`src/rtl/cp0_unit.sv`:
```
// Coprocessor-0 for the M stage of the 5-stage MIPS pipeline.
// Holds SR, Cause, EPC and PRId, and raises Req when an interrupt or exception is taken.
module cp0_unit #(
    parameter logic [31:0] PRID_VALUE  = 32'h2021_0701,
    parameter logic [31:0] EXC_HANDLER = 32'h0000_4180
) (
    input  logic        clk,
    input  logic        reset,
    input  logic [31:0] pc_M,
    input  logic        bd_M,
    input  logic [4:0]  exc_code_M,
    input  logic [5:0]  HWInt,
    input  logic        cp0_we,
    input  logic [4:0]  cp0_addr,
    input  logic [31:0] cp0_wdata,
    input  logic        exl_clr,
    output logic [31:0] cp0_rdata,
    output logic [31:0] EPC_out,
    output logic [31:0] handler_pc,
    output logic        Req
);

    localparam logic [4:0] ADDR_SR    = 5'd12;
    localparam logic [4:0] ADDR_CAUSE = 5'd13;
    localparam logic [4:0] ADDR_EPC   = 5'd14;
    localparam logic [4:0] ADDR_PRID  = 5'd15;

    logic [5:0]  im_reg;
    logic        exl_reg;
    logic        ie_reg;
    logic        bd_reg;
    logic [5:0]  ip_reg;
    logic [4:0]  exc_code_reg;
    logic [31:0] epc_reg;

    logic [5:0]  pending;
    logic        int_req;
    logic        exc_req;
    logic [4:0]  exc_code_next;
    logic [31:0] victim_pc;
    logic [31:0] epc_next;
    logic [31:0] sr_value;
    logic [31:0] cause_value;

    // Per-line masking of the level-sensitive interrupt inputs.
    genvar gi;
    generate
        for (gi = 0; gi < 6; gi++) begin : g_pending
            assign pending[gi] = HWInt[gi] & im_reg[gi];
        end
    endgenerate

    assign int_req       = (|pending) & ie_reg & ~exl_reg;
    assign exc_req       = (exc_code_M != 5'd0) & ~exl_reg;
    assign Req           = int_req | exc_req;
    assign exc_code_next = int_req ? 5'd0 : exc_code_M;

    // A delay-slot victim resumes at its branch, one word earlier.
    assign victim_pc = bd_M ? (pc_M - 32'd4) : pc_M;
    assign epc_next  = {victim_pc[31:2], 2'b00};

    assign sr_value    = {16'b0, im_reg, 8'b0, exl_reg, ie_reg};
    assign cause_value = {bd_reg, 15'b0, ip_reg, 3'b0, exc_code_reg, 2'b0};

    assign EPC_out    = epc_reg;
    assign handler_pc = EXC_HANDLER;

    always_ff @(posedge clk or posedge reset) begin
        if (reset) begin
            im_reg       <= 6'd0;
            exl_reg      <= 1'b0;
            ie_reg       <= 1'b0;
            bd_reg       <= 1'b0;
            ip_reg       <= 6'd0;
            exc_code_reg <= 5'd0;
            epc_reg      <= 32'd0;
        end else begin
            ip_reg <= HWInt;
            // Taking a trap outranks eret, which outranks mtc0.
            if (Req) begin
                exl_reg      <= 1'b1;
                bd_reg       <= bd_M;
                exc_code_reg <= exc_code_next;
                epc_reg      <= epc_next;
            end else if (exl_clr) begin
                exl_reg <= 1'b0;
            end else if (cp0_we) begin
                if (cp0_addr == ADDR_SR) begin
                    im_reg  <= cp0_wdata[15:10];
                    exl_reg <= cp0_wdata[1];
                    ie_reg  <= cp0_wdata[0];
                end else if (cp0_addr == ADDR_EPC) begin
                    epc_reg <= {cp0_wdata[31:2], 2'b00};
                end
            end
        end
    end

    always_comb begin
        cp0_rdata = 32'd0;
        case (cp0_addr)
            ADDR_SR:    cp0_rdata = sr_value;
            ADDR_CAUSE: cp0_rdata = cause_value;
            ADDR_EPC:   cp0_rdata = epc_reg;
            ADDR_PRID:  cp0_rdata = PRID_VALUE;
            default:    cp0_rdata = 32'd0;
        endcase
    end

endmodule

```
`config.mk`:
```
export PLATFORM = ihp-sg13g2
export DESIGN_NAME = cp0_unit
export DESIGN_NICKNAME = d
export VERILOG_FILES = /design/src/rtl/cp0_unit.sv
export SDC_FILE = /design/constraint.sdc
export NUM_CORES = 1
export LEC_CHECK = 0
export ABC_AREA = 1
export BUFFER_PORTS_ARGS = -buffer_cell sg13g2_buf_2
export CORE_ASPECT_RATIO = 0.75
export CORE_UTILIZATION = 35
export CTS_BUF_LIST = sg13g2_buf_4 sg13g2_buf_8
export DETAILED_ROUTE_END_ITERATION = 7
export GPL_TIMING_DRIVEN = 0
export MAX_ROUTING_LAYER = Metal4
export PLACE_DENSITY_LB_ADDON = 0.05
export SLEW_MARGIN = 25
export SYNTH_ARGS = -nofsm -noshare
export SYNTH_HDL_FRONTEND = slang
export SYNTH_SLANG_ARGS = --single-unit
```
`constraint.sdc`:
```
create_clock -name clk -period 2.2 [get_ports clk]
set_clock_uncertainty 0.2 [all_clocks]
set_input_delay 0.55 -clock clk [delete_from_list [all_inputs] [get_ports clk]]
set_output_delay 0.55 -clock clk [all_outputs]
set_load 0.005 [all_outputs]
```
==> results_dict.tcl, run 1 <==
set metrics [dict create \
    status "finished, violations left" \
    violations "setup timing" \
    max_stage_delay_ns 0.19 \
    synth_comb_area_leader "simple AND/OR/NAND/NOR gates" \
    insertion_delay_ns 0.18 \
    grt_pass1_vias 4102 \
    path_class "in -> out" \
    syn_area_per_cell_um2 12.31 \
    num_rows 29 \
    leakage_nw 549.6 \
    switching_share_pct 29.65 \
    area_growth_pct 38.42 \
    wl_per_cell_um 28.15 \
    drc 0 \
    finalMaxSlewViolations 0 \
    core_area_um2 16630 \
    yosysSeqAreaShare_pct 40.28 \
    grt_pass1_wl_um 29560 \
    clockPowerShare_pct 14.5 \
    synthMuxAreaShare_pct 0.2983 \
    fin_nets 807 \
    hp-class "reg -> reg" \
    wl_metal4_um 294 \
    synth_flop_cell "dfrbpq_1" \
    critPathMostFrequentCell "buf_16" \
    port_buffers 145 \
    slew_headroom_pct 87.41 \
    worstPathArrival_ns 1.46 \
    wirelength_metal2_um 9809 \
    start_kind "input port" \
    cts_max_level 3 \
    worst_setup_path_end_kind "primary output" \
    seq_power_share_pct 47.4 \
    clk_pin_slew_worst_paths_ns 0.03 \
    cap_violations 0 \
    die_w_um 187.2 \
    taps 0 \
    hold_viol_final 0 \
    overflow 0 \
    grt_max_degree 9 \
    postCtsHoldBufs 0 \
    dr.pass1.iters 4 \
    cts_buffers 9 \
    yosys.area_share.simple_pct 32.01 \
    worst_slew_pin_slew_ns 0.3157 \
    ant_nets 0 \
    synth_commonest_cells "nand2_1 (98), o21ai_1 (62), inv_1 (53)" \
    initial_core_util_pct 36.58 \
    hpwl_um 16980 \
    drv_fanout 0 \
    drive_gt1_share_pct 26.03 \
    antenna-diode-count 0 \
    placed_cells 696 \
    grt_setup_unrepaired "true" \
    syn_area_um2 6082 \
    cts_tree "done" \
    track_usage_pct 13.52 \
    stdcell_count 726 \
    drt_iter0_drc 215 \
    root_buffer "buf_8" \
    place_congestion 0.6753 \
    crit_chain "buf_16, nand2_2, nand3_1, o21ai_1, buf_1, nand2_2, buf_8, buf_16, buf_16, buf_8" \
    crit_fanout 8 \
    io_pins 182 \
    cp.required_ns 1.45 \
    r2r_slack_ns 0.32 \
    antenna_found_initial 0 \
    holdWs_ns 0.1020 \
    fin_area_um2 8419 \
    p_sw_mw 1.168 \
    synth_top_area_cell "dfrbpq_1" \
    metal3_length_um 10340 \
    largest_reg_flops 30 \
    postPlaceCellArea_um2 7811 \
    power_mw 3.940 \
    num_vias 3867 \
    synth.most_common_cell "nand2_1" \
    ys_types 29 \
    period_share_pct 100.7 \
    synthTopCellsByArea "dfrbpq_1 (40%), nand2_1 (12%), o21ai_1 (9.2%)" \
    synthCells 494 \
    ys_ff_latch 50 \
    tns_ns -0.01457 \
    nFillCells 1070 \
    die_h_um 149.2 \
    ir_drop_mv 6.120 \
    p_comb_share_pct 38.1 \
    vias_per_cell 5.326 \
    yosys.area.top_type_share_pct 40.28 \
    intPower_mw 2.771 \
    min_period_ns 2.215 \
    setup_violations 1 \
    synth_compound_area_share_pct 14.62 \
    powerDensity_nw_per_um2 468.0 \
    drt-total-wl_um 20440 \
    cts_num_sinks 50 \
    worst_path_max_delay_cell "o21ai_1" \
    fmax_mhz 451.6 \
    dieArea_um2 27930 \
    finalWorstSetupSlack_ns -0.01457 \
    ys_warn_count 1 \
    synth_xor_xnor_area_share_pct 0.2387 \
    clock_path_buffers 2 \
]
## through the flow
step	utilization, %	setup slack [ns]
finish	50.63	-0.01457
global route	50.63	-0.04038
CTS	49.26	0.006399
detailed placement	46.98	-0.4330
global placement	45.89	-0.2562
floorplan	-	0.2372
## metal layers
metal   GRT usage [%]  vias up  share of wire [%]
Metal1              -     2026                  -
Metal2          21.68     1777                 48
Metal3          17.45       64                 51
Metal4        0.03310        0                1.4
Metal5              -        -                  0
## kinds of logic after synthesis
logic type / after synthesis
flops: 50
other cells: 2
buf+inv: 107
mux: 1
simple gates: 238
xor+xnor: 1
compound gates: 95
## critical path, delay by kind of cell
| family | cells | cell delay [ns] |
|---|---|---|
| compound gates | 1 | 0.19 |
| simple gates | 3 | 0.24 |
| buf+inv | 6 | 0.49 |
## power groups by stage
stage | registers [mW] | clock network [mW] | logic, mW
2_1_floorplan | 1.85 | 0 | 0.729
3_3_place_gp | 1.88 | 0 | 1.25
3_5_place_dp | 1.88 | 0 | 1.32
4_1_cts | 1.87 | 0.584 | 1.37
5_1_grt | 1.90 | 0.610 | 1.66
6_report | 1.87 | 0.572 | 1.50
## layout by cell type (no fill, tap or decap), types with 7 or more instances in the layout
cell type / count
a21oi_1: 23
nand2_2: 8
o21ai_1: 62
nor2b_1: 21
dfrbpq_1: 50
tielo: 31
nand4_1: 7
buf_1: 72
nand2b_1: 15
nand3_1: 35
buf_2: 150
nand2_1: 92
inv_1: 58
buf_8: 18
nor2_1: 40
nor3_1: 7
## worst paths after layout
check | start | end | cells past startpoint
min in group asynchronous | reset | EPC_out[31] | 2
setup reg to reg | im_reg[5] | exc_code_reg[4] | 15
setup / recovery | HWInt[5] | Req | 10
max in group asynchronous | reset | bd_reg | 4
hold / removal | EPC_out[9] | EPC_out[9] | 2
hold reg to reg | EPC_out[9] | EPC_out[9] | 2
## final cells by class
type	count	area (um2)	area share, %
flip-flops and latches	50	2449	29.09
tie cells	34	246.8	2.931
clock inverters	6	32.66	0.3879
inverters	56	319.3	3.793
clock buffers	9	212.3	2.522
multi-input cells	335	2898	34.42
plain buffers	51	482.6	5.733
repair buffers	185	1778	21.12
## repair_timing
action | CTS | global route
gates resized for setup | 9 | 26
setup endpoints to repair | 42 | 47
pin swaps | 3 | 5
setup buffers | 16 | 4
No activity file was read; power rests on OpenSTA's default activity.
==> inputs of run 2 (changes only) <==
--- a/config.mk
+++ b/config.mk
@@ -8,7 +8,7 @@
 export ABC_AREA = 1
 export BUFFER_PORTS_ARGS = -buffer_cell sg13g2_buf_2
 export CORE_ASPECT_RATIO = 0.75
-export CORE_UTILIZATION = 35
+export CORE_UTILIZATION = 50
 export CTS_BUF_LIST = sg13g2_buf_4 sg13g2_buf_8
 export DETAILED_ROUTE_END_ITERATION = 7
 export GPL_TIMING_DRIVEN = 0
==> run 2 against run 1 <==
  * The run now ends clean
  * Count of clock-buffer cells in the layout did not move
  * Via count rose by 4.7%
  * Combinational power barely moved
  * Global-route usage rose by 2.8 points
  * Register-to-register slack got worse by 0.15 ns
  * Sequential share of layout area rose by 0.34 points
  * Sequential cell count did not move
  * Critical path type unchanged
  * Largest cell class unchanged
  * Largest power group unchanged
  * Highest routed layer unchanged
==> results_dict.tcl, run 2 (synthesized netlist as in run 1, its figures left out) <==
set metrics [dict create \
    p_sw_mw 1.139 \
    taps 0 \
    wirelength_metal2_um 8933 \
    nFillCells 594 \
    cap_violations 0 \
    worst_slew_pin_slew_ns 0.3542 \
    drive_gt1_share_pct 25.17 \
    cts_max_level 3 \
    clk_pin_slew_worst_paths_ns 0.06 \
    period_share_pct 99.96 \
    cp.required_ns 1.45 \
    vias_per_cell 5.571 \
    dr.pass1.iters 5 \
    final_core_util_pct 72.38 \
    drt_iter0_drc 287 \
    tns_ns 0 \
    clock_path_buffers 2 \
    finalMaxSlewViolations 0 \
    seq_power_share_pct 49.7 \
    leakage_nw 248.6 \
    root_buffer "buf_4" \
    switching_share_pct 30.29 \
    postPlaceCellArea_um2 7811 \
    final_common_cell "buf_2" \
    power_mw 3.762 \
    initial_core_util_pct 52.90 \
    grt_setup_unrepaired "true" \
    final_cell_mix "buf_2 (150), nand2_1 (94), buf_1 (76), o21ai_1 (62), inv_1 (58)" \
    cts_num_sinks 50 \
    antenna_found_initial 0 \
    insertion_delay_ns 0.24 \
    die_w_um 162.4 \
    clockPowerShare_pct 10.1 \
    wl_metal4_um 1086 \
    core_area_um2 11500 \
    slew_headroom_pct 85.88 \
    overflow 0 \
    hpwl_um 15970 \
    cts_buffers 9 \
    num_vias 4050 \
    powerDensity_nw_per_um2 452.1 \
    grt_max_degree 9 \
    drt-total-wl_um 19450 \
    worst_setup_path_end_kind "primary output" \
    min_period_ns 2.199 \
    port_buffers 145 \
    cts_tree "done" \
    hold_viol_final 0 \
    metal3_length_um 9434 \
    largest_reg_flops 30 \
    fin_nets 808 \
    num_rows 24 \
    die_h_um 130.5 \
    ant_nets 0 \
    hp-class "reg -> reg" \
    wl_per_cell_um 26.76 \
    crit_fanout 8 \
    drv_fanout 0 \
    grt_pass1_wl_um 27940 \
    status "finished clean" \
    p_comb_share_pct 40.2 \
    worstPathArrival_ns 1.45 \
    drc 0 \
    track_usage_pct 16.34 \
    place_congestion 0.7002 \
    dieArea_um2 21190 \
    start_kind "input port" \
    ir_drop_mv 13.16 \
    antenna-diode-count 0 \
    io_pins 182 \
    grt_pass1_vias 3956 \
    path_class "in -> out" \
    fmax_mhz 454.7 \
    setup_violations 0 \
    intPower_mw 2.622 \
    area_growth_pct 36.81 \
    fin_area_um2 8321 \
]
run 2: cell count changes in the layout (fill, tap and decap cells not counted), sizes merged:
cell / previous run / this run
buf: 245 / 246
run 2: what timing repair did:
action | CTS | global route
endpoints found under the setup margin | 33 | 26
hold buffers | 0 | 0
setup buffers | 2 | 15
pin swaps | 3 | 3
resized for setup | 8 | 21
run 2: layout make-up:
type                       instances  area, um2  share of cell area [%]
multi-input combinational        335       2883                   34.65
clock buffer                       9      130.6                   1.570
inverter                          56      319.3                   3.838
tie                               34      246.8                   2.966
buffer                            51      480.8                   5.778
sequential                        50       2449                   29.44
timing repair buffer             186       1778                   21.37
clock inverter                     6      32.66                  0.3925
run 2: path summary, 6_finish.rpt:
path	cells after the start	startpoint	endpoint	slack (ns)
min in group asynchronous	3	reset	EPC_out[29]	0.49
worst min-delay path	2	EPC_out[27]	EPC_out[27]	0.11
worst max-delay path	10	HWInt[0]	Req	0.0009
max in group asynchronous	5	reset	ip_reg[2]	0.64
worst min register to register	2	EPC_out[27]	EPC_out[27]	0.11
worst max register to register	18	im_reg[0]	exc_code_reg[1]	0.17
run 2: per-stage QoR:
step / setup WS (ns) / std cells / hold slack (ns)
after floorplan: 0.2372 / 526 / 0.07672
after global placement: -0.2117 / 671 / 0.08864
after detailed placement: -0.4514 / 696 / 0.09453
after CTS: -0.04566 / 713 / 0.1091
after global routing: -0.06248 / 727 / 0.1268
final: 0.0009313 / 727 / 0.1099
run 2: routing by layer:
metal | vias up | global-route usage (%) | part of all wire (%)
Metal3 | 194 | 20.48 | 48
Metal1 | 2030 | - | -
Metal2 | 1826 | 27.41 | 46
Metal4 | 0 | 0 | 5.6
Metal5 | - | - | 0
run 2: critical path, stage by stage:
cell	delay, ns
buf_8	0.06
nand2_2	0.03
nand3_1	0.10
o21ai_1	0.20
nand2_2	0.11
buf_8	0.10
buf_16	0.08
buf_16	0.07
buf_16	0.07
buf_8	0.07
run 2: power by group through the flow:
stage / Combinational (mW) / Sequential [mW] / Clock (mW)
floorplan: 0.729 / 1.85 / 0
global placement: 1.21 / 1.87 / 0
detailed placement: 1.30 / 1.88 / 0
CTS: 1.34 / 1.87 / 0.387
global route: 1.66 / 1.90 / 0.427
finish: 1.51 / 1.87 / 0.380
